### config.mk
export PLATFORM = ihp-sg13g2
export DESIGN_NAME = time_sync_ctrl
export DESIGN_NICKNAME = d
export VERILOG_FILES = /design/src/rtl/time_sync_ctrl.sv
export SDC_FILE = /design/constraint.sdc
export NUM_CORES = 1
export LEC_CHECK = 0
export ABC_AREA = 1
export BUFFER_PORTS_ARGS = -buffer_cell sg13g2_buf_2
export CAP_MARGIN = 20
export CORE_MARGIN = 22
export CORE_UTILIZATION = 30
export CTS_CLUSTER_SIZE = 4
export DETAILED_ROUTE_END_ITERATION = 16
export HOLD_SLACK_MARGIN = 0.06
export PLACE_DENSITY = 0.56
export SETUP_SLACK_MARGIN = 0.15
export SYNTH_ARGS = -nofsm -noshare
export SYNTH_HDL_FRONTEND = slang
export SYNTH_SLANG_ARGS = --single-unit
### constraint.sdc
create_clock -name clk -period 5 [get_ports clk]
set_input_delay 0.75 -clock clk [delete_from_list [all_inputs] [get_ports clk]]
set_output_delay 0.75 -clock clk [all_outputs]
set_load 0.02 [all_outputs]
### src/rtl/time_sync_ctrl.sv
// time_sync_ctrl: frames the PIC's 32-bit SPI time word and keeps a free-running calendar clock.
// Build macro TIME_SYNC_AGE_EN adds the seconds-since-last-sync counter on sync_age.

module time_sync_ctrl #(
    parameter int CLK_HZ  = 25_000_000,
    parameter int GAP_CYC = 4096
) (
    input  logic        clk,
    input  logic        reset_n,
    input  logic        sclk,
    input  logic        sdi,
    output logic        header,
    output logic [4:0]  year,
    output logic [3:0]  month,
    output logic [4:0]  day,
    output logic [4:0]  hour,
    output logic [5:0]  minute,
    output logic [5:0]  second,
    output logic        frame_ok,
    output logic [7:0]  err_cnt,
    output logic [15:0] sync_age
);
    // state | meaning
    // IDLE  | no bits of a frame captured yet
    // SHIFT | collecting bits 1..31, gap timer running
    // CHECK | validating the captured word
    // LOAD  | calendar just loaded, frame_ok high
    typedef enum logic [1:0] {S_IDLE, S_SHIFT, S_CHECK, S_LOAD} state_t;

    localparam int PW = $clog2(CLK_HZ);
    localparam int GW = $clog2(GAP_CYC);
    localparam logic [PW-1:0] PRE_MAX = PW'(CLK_HZ - 1);
    localparam logic [GW-1:0] GAP_MAX = GW'(GAP_CYC - 1);

    state_t        r_state, w_state_nxt;
    logic          r_sclk_meta, r_sclk_sync, r_sclk_prev, r_sdi_meta, r_sdi_sync;
    logic [31:0]   r_sr;
    logic [4:0]    r_bit_cnt;
    logic [GW-1:0] r_gap_cnt;
    logic [PW-1:0] r_pre;
    logic          r_header;
    logic [4:0]    r_year, r_day, r_hour;
    logic [3:0]    r_month;
    logic [5:0]    r_minute, r_second;
    logic [7:0]    r_err;
    logic          w_rise, w_valid, w_load, w_reject, w_tick;
    logic [4:0]    w_dim_frame, w_dim_now;

    function automatic logic [4:0] f_dim(input logic [3:0] mon, input logic [4:0] yr);
        case (mon)
            4'd2:                      f_dim = (yr[1:0] == 2'd0) ? 5'd29 : 5'd28;
            4'd4, 4'd6, 4'd9, 4'd11:   f_dim = 5'd30;
            default:                   f_dim = 5'd31;
        endcase
    endfunction

    always_ff @(posedge clk or negedge reset_n) begin
        if (!reset_n) begin
            r_sclk_meta <= 1'b0;
            r_sclk_sync <= 1'b0;
            r_sclk_prev <= 1'b0;
            r_sdi_meta  <= 1'b0;
            r_sdi_sync  <= 1'b0;
        end else begin
            r_sclk_meta <= sclk;
            r_sclk_sync <= r_sclk_meta;
            r_sclk_prev <= r_sclk_sync;
            r_sdi_meta  <= sdi;
            r_sdi_sync  <= r_sdi_meta;
        end
    end

    assign w_rise      = r_sclk_sync & ~r_sclk_prev;
    assign w_dim_frame = f_dim(r_sr[25:22], r_sr[30:26]);
    assign w_dim_now   = f_dim(r_month, r_year);
    assign w_valid     = (r_sr[25:22] >= 4'd1) && (r_sr[25:22] <= 4'd12) &&
                         (r_sr[21:17] >= 5'd1) && (r_sr[21:17] <= w_dim_frame) &&
                         (r_sr[16:12] <= 5'd23) && (r_sr[11:6] <= 6'd59) && (r_sr[5:0] <= 6'd59);

    always_comb begin
        w_state_nxt = r_state;
        w_load      = 1'b0;
        w_reject    = 1'b0;
        case (r_state)
            S_IDLE:  if (w_rise) w_state_nxt = S_SHIFT;
            S_SHIFT: begin
                if (w_rise && r_bit_cnt == 5'd31)           w_state_nxt = S_CHECK;
                else if (!w_rise && r_gap_cnt == GAP_MAX)   w_state_nxt = S_IDLE;
            end
            S_CHECK: begin
                if (w_valid) begin
                    w_load      = 1'b1;
                    w_state_nxt = S_LOAD;
                end else begin
                    w_reject    = 1'b1;
                    w_state_nxt = w_rise ? S_SHIFT : S_IDLE;
                end
            end
            S_LOAD:  w_state_nxt = (w_rise || r_bit_cnt != 5'd0) ? S_SHIFT : S_IDLE;
            default: w_state_nxt = S_IDLE;
        endcase
    end

    // An edge seen in CHECK/LOAD becomes bit 0 of the next frame; the counter is already 0 there.
    always_ff @(posedge clk or negedge reset_n) begin
        if (!reset_n) begin
            r_state   <= S_IDLE;
            r_sr      <= '0;
            r_bit_cnt <= '0;
            r_gap_cnt <= '0;
            r_err     <= '0;
        end else begin
            r_state <= w_state_nxt;
            if (w_rise) begin
                r_sr      <= {r_sr[30:0], r_sdi_sync};
                r_bit_cnt <= r_bit_cnt + 5'd1;
                r_gap_cnt <= '0;
            end else if (r_state == S_SHIFT) begin
                if (r_gap_cnt == GAP_MAX) begin
                    r_gap_cnt <= '0;
                    r_bit_cnt <= '0;
                end else begin
                    r_gap_cnt <= r_gap_cnt + GW'(1);
                end
            end else begin
                r_gap_cnt <= '0;
            end
            if (w_reject && r_err != 8'hFF) r_err <= r_err + 8'd1;
        end
    end

    assign w_tick = (r_pre == PRE_MAX) && !w_load;

    always_ff @(posedge clk or negedge reset_n) begin
        if (!reset_n) begin
            r_pre    <= '0;
            r_header <= 1'b0;
            r_year   <= 5'd0;
            r_month  <= 4'd1;
            r_day    <= 5'd1;
            r_hour   <= 5'd0;
            r_minute <= 6'd0;
            r_second <= 6'd0;
        end else if (w_load) begin
            r_pre    <= '0;
            r_header <= r_sr[31];
            r_year   <= r_sr[30:26];
            r_month  <= r_sr[25:22];
            r_day    <= r_sr[21:17];
            r_hour   <= r_sr[16:12];
            r_minute <= r_sr[11:6];
            r_second <= r_sr[5:0];
        end else begin
            r_pre <= (r_pre == PRE_MAX) ? '0 : r_pre + PW'(1);
            if (w_tick) begin
                if (r_second != 6'd59) r_second <= r_second + 6'd1;
                else begin
                    r_second <= 6'd0;
                    if (r_minute != 6'd59) r_minute <= r_minute + 6'd1;
                    else begin
                        r_minute <= 6'd0;
                        if (r_hour != 5'd23) r_hour <= r_hour + 5'd1;
                        else begin
                            r_hour <= 5'd0;
                            if (r_day != w_dim_now) r_day <= r_day + 5'd1;
                            else begin
                                r_day <= 5'd1;
                                if (r_month != 4'd12) r_month <= r_month + 4'd1;
                                else begin
                                    r_month <= 4'd1;
                                    r_year  <= r_year + 5'd1;
                                end
                            end
                        end
                    end
                end
            end
        end
    end

`ifdef TIME_SYNC_AGE_EN
    logic [15:0] r_age;
    always_ff @(posedge clk or negedge reset_n) begin
        if (!reset_n)                         r_age <= '0;
        else if (w_load)                      r_age <= '0;
        else if (w_tick && r_age != 16'hFFFF) r_age <= r_age + 16'd1;
    end
    assign sync_age = r_age;
`else
    assign sync_age = 16'd0;
`endif

    assign header   = r_header;
    assign year     = r_year;
    assign month    = r_month;
    assign day      = r_day;
    assign hour     = r_hour;
    assign minute   = r_minute;
    assign second   = r_second;
    assign frame_ok = (r_state == S_LOAD);
    assign err_cnt  = r_err;

endmodule
Word-level counts from Yosys, hierarchy flattened
Index checks and enable logic that the tools add are counted.
{ "totals": {"output_inout_bits": 57, "inputBits": 4, "ram_bits": 0, "reg_bits": 121, "latchBits": 0, "memories": 0, "wordCells": 150, "romBits": 0} }
{ "classes": {"n_shift": 0, "n_eq_ne": 29, "mul": 0, "bitwise_logic": 2, "magnitude_cmp": 7, "div": 0, "addsub": 10, "n_reduce_logical": 29, "n_mux": 55} }
{ "op_table": {"columns": ["operator", "count"], "rows": [
  ["$mux W5", 21],
  ["$mux W25", 2],
  ["$mux W6", 7],
  ["$mux W12", 3],
  ["$mux W4", 7],
  ["$add A25 B1 Y25 const B", 1],
  ["$eq A25 B25 Y1 const B", 1],
  ["$add A5 B1 Y5 const B", 4],
  ["$eq A4 B3 Y1 const B", 4],
  ["$eq A4 B4 Y1 const B", 4],
  ["$add A12 B1 Y12 const B", 1],
  ["$add A6 B1 Y6 const B", 2],
  ["$eq A12 B12 Y1 const B", 1],
  ["$le A6 B6 Y1 const B", 2],
  ["$ne A2 B2 Y1 const B", 6],
  ["$ne A6 B6 Y1 const B", 2],
  ["$logic_and A1 B1 Y1", 10],
  ["$add A8 B1 Y8 const B", 1],
  ["$eq A4 B2 Y1 const B", 2],
  ["$mux W1", 8],
  ["$mux W2", 4],
  ["$ne A8 B8 Y1 const B", 1],
  ["$pmux W2 S2", 2],
  ["$pmux W2 S4", 1],
  ["other kinds (26)", 35]
]} }

Logic depth before layout (Yosys ltp)
Gate-level depths: netlist of run 1.
{ "depth": {"word_depth": 14, "ltp_mapped": 22, "mapped_depth_nobuf": 22} }

Least setup slack after synthesis of run 1
OpenSTA, ideal clock, no wires.
{ "synth_timing": {"path_type": "register -> register", "from": "register r_pre[2]", "to": "register r_pre[24]", "stages_incl_launch_ff": 12, "setup_ns": 0.119, "synth_period_minus_slack_ns": 1.715, "setup_slack_ns": 3.285, "arrival_ns": 1.596, "cell_sequence": "dfrbpq_1 -> inv_8 -> nor3_2 -> nand4_1 -> nor3_2 -> nand4_1 -> nor3_2 -> nand4_1 -> nor3_2 -> nand3_1 -> nand2_1 -> nor2b_2"} }
{ "synth_via": {"elab_chain_len": 3, "elab_cells_between_ends": 4, "classes_between": "add/sub: 1; eq/ne: 1; mux: 2"} }
{ "synth_lines": {"columns": ["item", "line", "rtl"], "rows": [
  ["start, declared", "40", "logic [PW-1:0] r_pre;"],
  ["start signal, assigned", "154", "r_pre <= (r_pre == PRE_MAX) ? '0 : r_pre + PW'(1);"],
  ["$add A25 B1 Y25 or $eq A25 B25 Y1 (tied branches)", "154", null],
  ["$mux W25 *", "154", null],
  ["$mux W25 *", "144", "end else if (w_load) begin"]
]} }
Every way passes the cells marked *; elsewhere a longest branch is shown, timed or not.
A chain may end at the register's enable or synchronous reset.

Worst setup path after layout of run 1
{ "layout_timing": {"from": "register r_sr[18]", "to": "register r_year[2], in the netlist year[2]"} }
{ "layout_via": {"elab_chain_len": 12, "elab_cells_between_ends": 19, "classes_between": "order compare: 2; eq/ne: 5; mux: 3; reduce/logical: 9"} }
{ "layout_lines": {"columns": ["item", "line", "rtl"], "rows": [
  ["start, declared", "37", "logic [31:0] r_sr;"],
  ["start signal, assigned", "115", "r_sr <= {r_sr[30:0], r_sdi_sync};"],
  ["$ge A5 B1 Y1", "77", "(r_sr[21:17] >= 5'd1) && (r_sr[21:17] <= w_dim_frame) &&"],
  ["$logic_and A1 B1 Y1", "76", "assign w_valid = (r_sr[25:22] >= 4'd1) && (r_sr[25:22] <= 4'd12) &&"],
  ["$logic_and A1 B1 Y1 * (2 in a row)", "77", null],
  ["$logic_and A1 B1 Y1 * (2 in a row)", "78", "(r_sr[16:12] <= 5'd23) && (r_sr[11:6] <= 6'd59) && (r_sr[5:0] <= 6'd59);"],
  ["$mux W1 *", "91", "if (w_valid) begin"],
  ["$mux W1 *", "84", "case (r_state)"],
  ["$logic_not A1 Y1", "132", "assign w_tick = (r_pre == PRE_MAX) && !w_load;"],
  ["$logic_and A1 B1 Y1", "132", null],
  ["$reduce_bool A2 Y1 (no line)", null, null],
  ["$reduce_and A6 Y1 (no line)", null, null],
  ["end signal, assigned", "147", "r_year <= r_sr[30:26];"],
  ["end signal, assigned", "171", "r_year <= r_year + 5'd1;"],
  ["end, declared", "42", "logic [4:0] r_year, r_day, r_hour;"]
]} }
Marks and branches as above.

==> results.toml, run 1 <==
[final_layout]
fillers = 2267
final_layout_size_suffix_gt1_share_pct = 12.48
n_antenna_cell = 0
final_util_pct = 36.53
area_delta_synth_final_pct = 19.85
stdcell_count = 817
nets = 816

[synthesis]
synth_cell_types = 28
synthCells = 694
synth.most_common_cell = "dfrbpq_1"
synth_top_cell_area_share_pct = 55.94
yosysTopAreaCell = "dfrbpq_1"
synth_area_sq_um = 10600
yosysWarnings = 1
ys.flop_type = "dfrbpq_1"
yosys-top-cells-area = "dfrbpq_1 (56%), nand2_1 (7.3%), o21ai_1 (6.3%), nor2_1 (5.1%), inv_1 (4.9%)"
ys_seq_elements = 121
syn_avg_cell_area_sq_um = 15.27
synth_common_cells = "dfrbpq_1 (121), nand2_1 (106), inv_1 (96), nor2_1 (75), o21ai_1 (74)"
ys_seq_area_share_pct = 55.94

[grt]
overflow = 0
grt_pass1_vias = 4981
grt_pass1_wl_microns = 30470
grt_max_degree = 17
antenna_found_initial = 0
grtUsageTotal_pct = 4.794

[clocking]
clk_path_buf_depth = 3
clk_latency_ns = 0.37
numCtsBuffers = 49
path_clk_slew_ns = 0.02
cts-root-buf = "buf_8"
clkSinkCount = 121
htreeDepth = 5
cts_resized = 0
cts_setup_buffers = 0
cts_hold_buf = 0
cts_tree = "built"

[die]
ios = 61
start_util_pct = 30.48
std_cell_rows = 49
taps = 0
die_w_microns = 231.9
die_h_microns = 231.9
core_area_sq_um = 34760
fp.dieArea_sq_um = 53790

[drt]
routedWlPerCell_microns = 23.01
drc = 0
drt_pass1_iterations = 5
vias = 4688
ant_nets = 0
drtIter0Drc = 137
vias_per_cell = 5.738
routed_wl_microns = 18800

[timing]
finalSetupViolations = 0
drv_fanout = 1
rsz0062_at_grt = "no"
drv_slew = 0
layout_min_cycle_time_ns = 2.440
fin_setup_tns_ns = 0
clock_skew_ns = 0.008883
slew_headroom_pct = 86.91
hold_viol = 0
max_freq_mhz = 409.8
fin_ws_ns = 2.560
fin_crit_sh_pct = 48.81
tightest_slew_ns = 0.3282

[place]
dp_slack_ns = 2.560
gp_congestion = 0.5016
hpwl_microns = 14060
dp.cells = 761
portBuffers = 44

[pwr]
p_leak_nw = 1440
peakVddDrop_uv = 2170
power_mw = 2.880
p_per_area_nw_per_um2 = 226.8

[worst_setup_path]
cp_max_fo = 8
cp-start-kind = "flop"
worstPathArrival_ns = 2.67
criticalPathCategory = "flop to flop"
required_ns = 5.23
cp-end-kind = "flop"

[run_status]
status = "finished, violations left"
violations = "fanout limit"

[job]
cap_violations = 0

[min_path]
hp-class = "flop to flop"
-- power by group --
group	internal [mW]	switching (mW)	total [mW]
sequential	1.40	0.0303	1.43
combinational	0.0392	0.0821	0.121
clock	0.950	0.372	1.32
total	2.39	0.484	2.88
-- final timing paths --
| kind | from | end | slack [ns] | cells past startpoint |
|---|---|---|---|---|
| max in group asynchronous | reset_n | err_cnt[0] | 3.20 | 7 |
| min in group asynchronous | reset_n | month[2] | 0.57 | 1 |
| hold reg to reg | r_sclk_meta | r_sclk_sync | 0.19 | 0 |
| setup / recovery | r_sr[18] | year[2] | 2.56 | 16 |
| hold / removal | r_sclk_meta | r_sclk_sync | 0.19 | 0 |
| setup reg to reg | r_sr[18] | year[2] | 2.56 | 16 |
-- flip-flops by register name, indices dropped and copies added (netlist names), 6 cells and up --
register / cells
err_cnt: 8
r_sr: 32
r_gap_cnt: 12
r_pre: 25
second: 6
minute: 6
-- cell type report --
cell class	count	area [sq um]	share of cell area, %
clock inverters	7	38.10	0.3000
tie cells	16	116.1	0.9144
repair buffers	91	740.3	5.829
multi-input cells	436	3832	30.18
clock buffers	49	1504	11.84
flip-flops and latches	121	5928	46.68
inverters	97	540.7	4.258
-- cell usage in the layout, fill, tap and decap left out, drive strengths merged --
cell type | netlist | final
inv | 97 | 104
dfrbpq | 121 | 121
a21oi | 37 | 37
nand4 | 11 | 11
xnor2 | 12 | 12
nand2b | 12 | 12
o21ai | 74 | 74
tielo | 1 | 16
a221oi | 2 | 2
a21o | 1 | 1
xor2 | 3 | 3
and2 | 2 | 2
nor2 | 77 | 77
nand2 | 107 | 107
nand3b | 2 | 2
mux2 | 2 | 2
nor3 | 44 | 44
nor2b | 12 | 12
buf | 39 | 140
nor4 | 4 | 4
a22oi | 10 | 10
nand3 | 24 | 24
-- layer usage --
layer / up-vias / routed length [microns] / track usage [%] / share of wire (%)
Metal5: - / 0 / 0 / 0
Metal4: 0 / 232 / 0 / 1.2
Metal3: 52 / 8979 / 8.286 / 48
Metal2: 2069 / 9585 / 11.18 / 51
Metal1: 2567 / - / - / -
-- kinds of logic after synthesis --
logic type	after synthesis	share of synthesized area, %
buffers and inverters	136	7.826
muxes	2	0.3425
other	1	0.06850
AOI/OAI and AO/OA	124	10.92
xor gates and xnor gates	15	2.055
DFF	121	55.94
and+or+nand+nor	295	22.84
-- critical path: stages (launching register included) --
cell      delay (ns)
dfrbpq_1        0.22
nor2_1          0.07
nand4_1         0.05
nand3_1         0.07
nor3_1          0.11
nand2_1         0.12
nor2b_1         0.19
inv_1           0.09
buf_1           0.15
nand2b_1        0.14
nand2_1         0.11
nor2_2          0.20
nand2_1         0.21
nor3_1          0.24
buf_1           0.21
nand2_1         0.08
o21ai_1         0.04
-- stage by stage --
step           hold slack [ns]  cell area, sq um
4_1_cts                 0.1907             12700
2_1_floorplan           0.1836             10710
3_5_place_dp            0.1842             11160
6_report                0.1903             12700
5_1_grt                 0.1919             12700
3_3_place_gp            0.1847             11160
Note: power is estimated with default switching activity, not from simulation.
==> inputs of run 2 (changes only) <==
==> constraint.sdc (replaced) <==
create_clock -name clk -period 2.5 [get_ports clk]
set_input_delay 0.375 -clock clk [delete_from_list [all_inputs] [get_ports clk]]
set_output_delay 0.375 -clock clk [all_outputs]
set_load 0.02 [all_outputs]
==> run 2 against run 1 <==
Compared with the run above: the run still ends with fanout limit unresolved; die area stayed put; flip-flop and latch count did not move; final cell count grew 0.37%; sequential power rose by 100%; utilization grew 0.10 points; power increased by 100%; worst hold slack worse by 0.094 ns; worst setup slack worse by 2.1 ns; count of clock-buffer cells in the layout is the same; largest power group unchanged.
==> results.toml, run 2 (synthesis gave the netlist of run 1 again) <==
[worst_setup_path]
criticalPathCategory = "flop to flop"
worstPathCellList = "nor2_1 -> nand4_1 -> nand3_1 -> nor3_1 -> nand2_1 -> nor2b_1 -> inv_1 -> nand2b_1 -> nand2_1 -> nor2_2 -> nand2_2 -> nor3_2 -> buf_1 -> o21ai_1 -> o21ai_1"
slowest_delay_ns = 0.23
slowest_stage = "dfrbpq_1"
path_buf_inv = 2
worstPathArrival_ns = 2.26
path_delay_family = "simple AND/OR/NAND/NOR gates"
r2r-start = "r_sr[18]"
cp-startpoint = "r_sr[18]"
cp-end-kind = "flop"
cp-start-kind = "flop"
required_ns = 2.73
cp_max_fo = 8

[grt]
overflow = 0
antenna_found_initial = 0
grtUsageTotal_pct = 4.719
grt_max_degree = 17
grt_pass1_vias = 4849
grt_pass1_wl_microns = 29860

[final_layout]
final_layout_size_suffix_gt1_share_pct = 12.93
fillers = 2218
reg.largest.list = "r_sr (32), r_pre (25), r_gap_cnt (12)"
n_antenna_cell = 0
largest_register_ffs = 32
area_delta_synth_final_pct = 20.19
mostFrequentLayoutCells = "dfrbpq_1 (121), nand2_1 (105), inv_1 (103)"
top_register = "r_sr"
layout_commonest_cell = "dfrbpq_1"
nets = 819

[clocking]
cts-root-buf = "buf_8"
cts_hold_buf = 0
htreeDepth = 5
numCtsBuffers = 49
clk_path_buf_depth = 3
cts_tree = "built"
clkSinkCount = 121
clk_latency_ns = 0.37
path_clk_slew_ns = 0.03

[timing]
fin_setup_tns_ns = 0
slew_headroom_pct = 85.97
hold_viol = 0
drv_fanout = 1
fin_crit_sh_pct = 81.08
rsz0062_at_grt = "no"
clock_skew_ns = 0.01166
drv_slew = 0
max_freq_mhz = 493.4
tightest_slew_ns = 0.3517
layout_min_cycle_time_ns = 2.027
finalSetupViolations = 0

[pwr]
cell_internal_pwr_mw = 4.789
power.share.switching_pct = 16.89
p_leak_nw = 1444
peakVddDrop_uv = 10240
power_switching_mw = 0.9737
power_frac_comb_pct = 4.2
pwr-share-clk_pct = 45.9
p_seq_share_pct = 49.8
power_mw = 5.764
p_per_area_nw_per_um2 = 452.6

[drt]
drc = 0
ant_nets = 0
routed_wl_microns = 18760
drt_pass1_iterations = 4
drtIter0Drc = 166
routedWlPerCell_microns = 22.87
vias = 4712
vias_per_cell = 5.746

[min_path]
hold_start = "sdi"
hp-class = "primary input to flop"

[die]
die_h_microns = 231.9
fp.dieArea_sq_um = 53790
taps = 0
ios = 61
std_cell_rows = 49
die_w_microns = 231.9
core_area_sq_um = 34760
start_util_pct = 30.48

[job]
cap_violations = 0

[run_status]
status = "finished, violations left"
violations = "fanout limit"

[place]
portBuffers = 44
hpwl_microns = 14180
gp_congestion = 0.5013
-- run 2: final cells by class --
| type | instances | area [sq um] | area share (%) |
|---|---|---|---|
| Sequential cell | 121 | 5928 | 46.54 |
| Multi-Input combinational cell | 436 | 3843 | 30.18 |
| Clock buffer | 49 | 1504 | 11.81 |
| Timing Repair Buffer | 94 | 765.7 | 6.012 |
| Inverter | 97 | 540.7 | 4.246 |
| Tie cell | 16 | 116.1 | 0.9118 |
| Clock inverter | 7 | 38.10 | 0.2992 |
-- run 2: path summary, 6_finish.rpt --
kind,endpoint,slack [ns],cells past startpoint
max,year[3],0.47,15
min reg2reg,r_sclk_sync,0.19,0
min in group asynchronous,month[2],0.27,1
max in group asynchronous,r_sdi_meta,1.50,4
min,r_sdi_meta,0.1,1
max reg2reg,year[3],0.47,15
-- run 2: timing repair --
| item | in CTS | in global routing |
|---|---|---|
| endpoints found under the setup margin | 4 | 9 |
| gates resized for setup | 1 | 1 |
| gates cloned | 0 | 0 |
| pin swaps | 0 | 1 |
| setup buffers | 0 | 1 |
-- run 2: layer usage --
metal	wire (microns)	track usage [%]
Metal4	216	0
Metal3	8853	8.071
Metal2	9687	11.11
Metal5	0	0
-- run 2: power groups by stage --
stage	Combinational, mW	Clock, mW	Sequential, mW
floorplan	0.174	0	2.87
global placement	0.245	0	2.88
finish	0.245	2.65	2.87
CTS	0.245	2.68	2.87
global route	0.284	2.78	2.88
detailed placement	0.243	0	2.89
-- run 2: through the flow --
stage	instance area, sq um	setup slack [ns]	util, %	hold slack, ns	cells
after floorplan	10710	0.7847	-	0.1836	709
after global placement	11170	0.2950	32.15	0.1863	763
after detailed placement	11170	0.1498	32.15	0.1853	763
after CTS	12720	0.2341	36.60	0.07508	819
after global routing	12740	0.1638	36.64	0.06601	820
final	12740	0.4731	36.64	0.09620	820
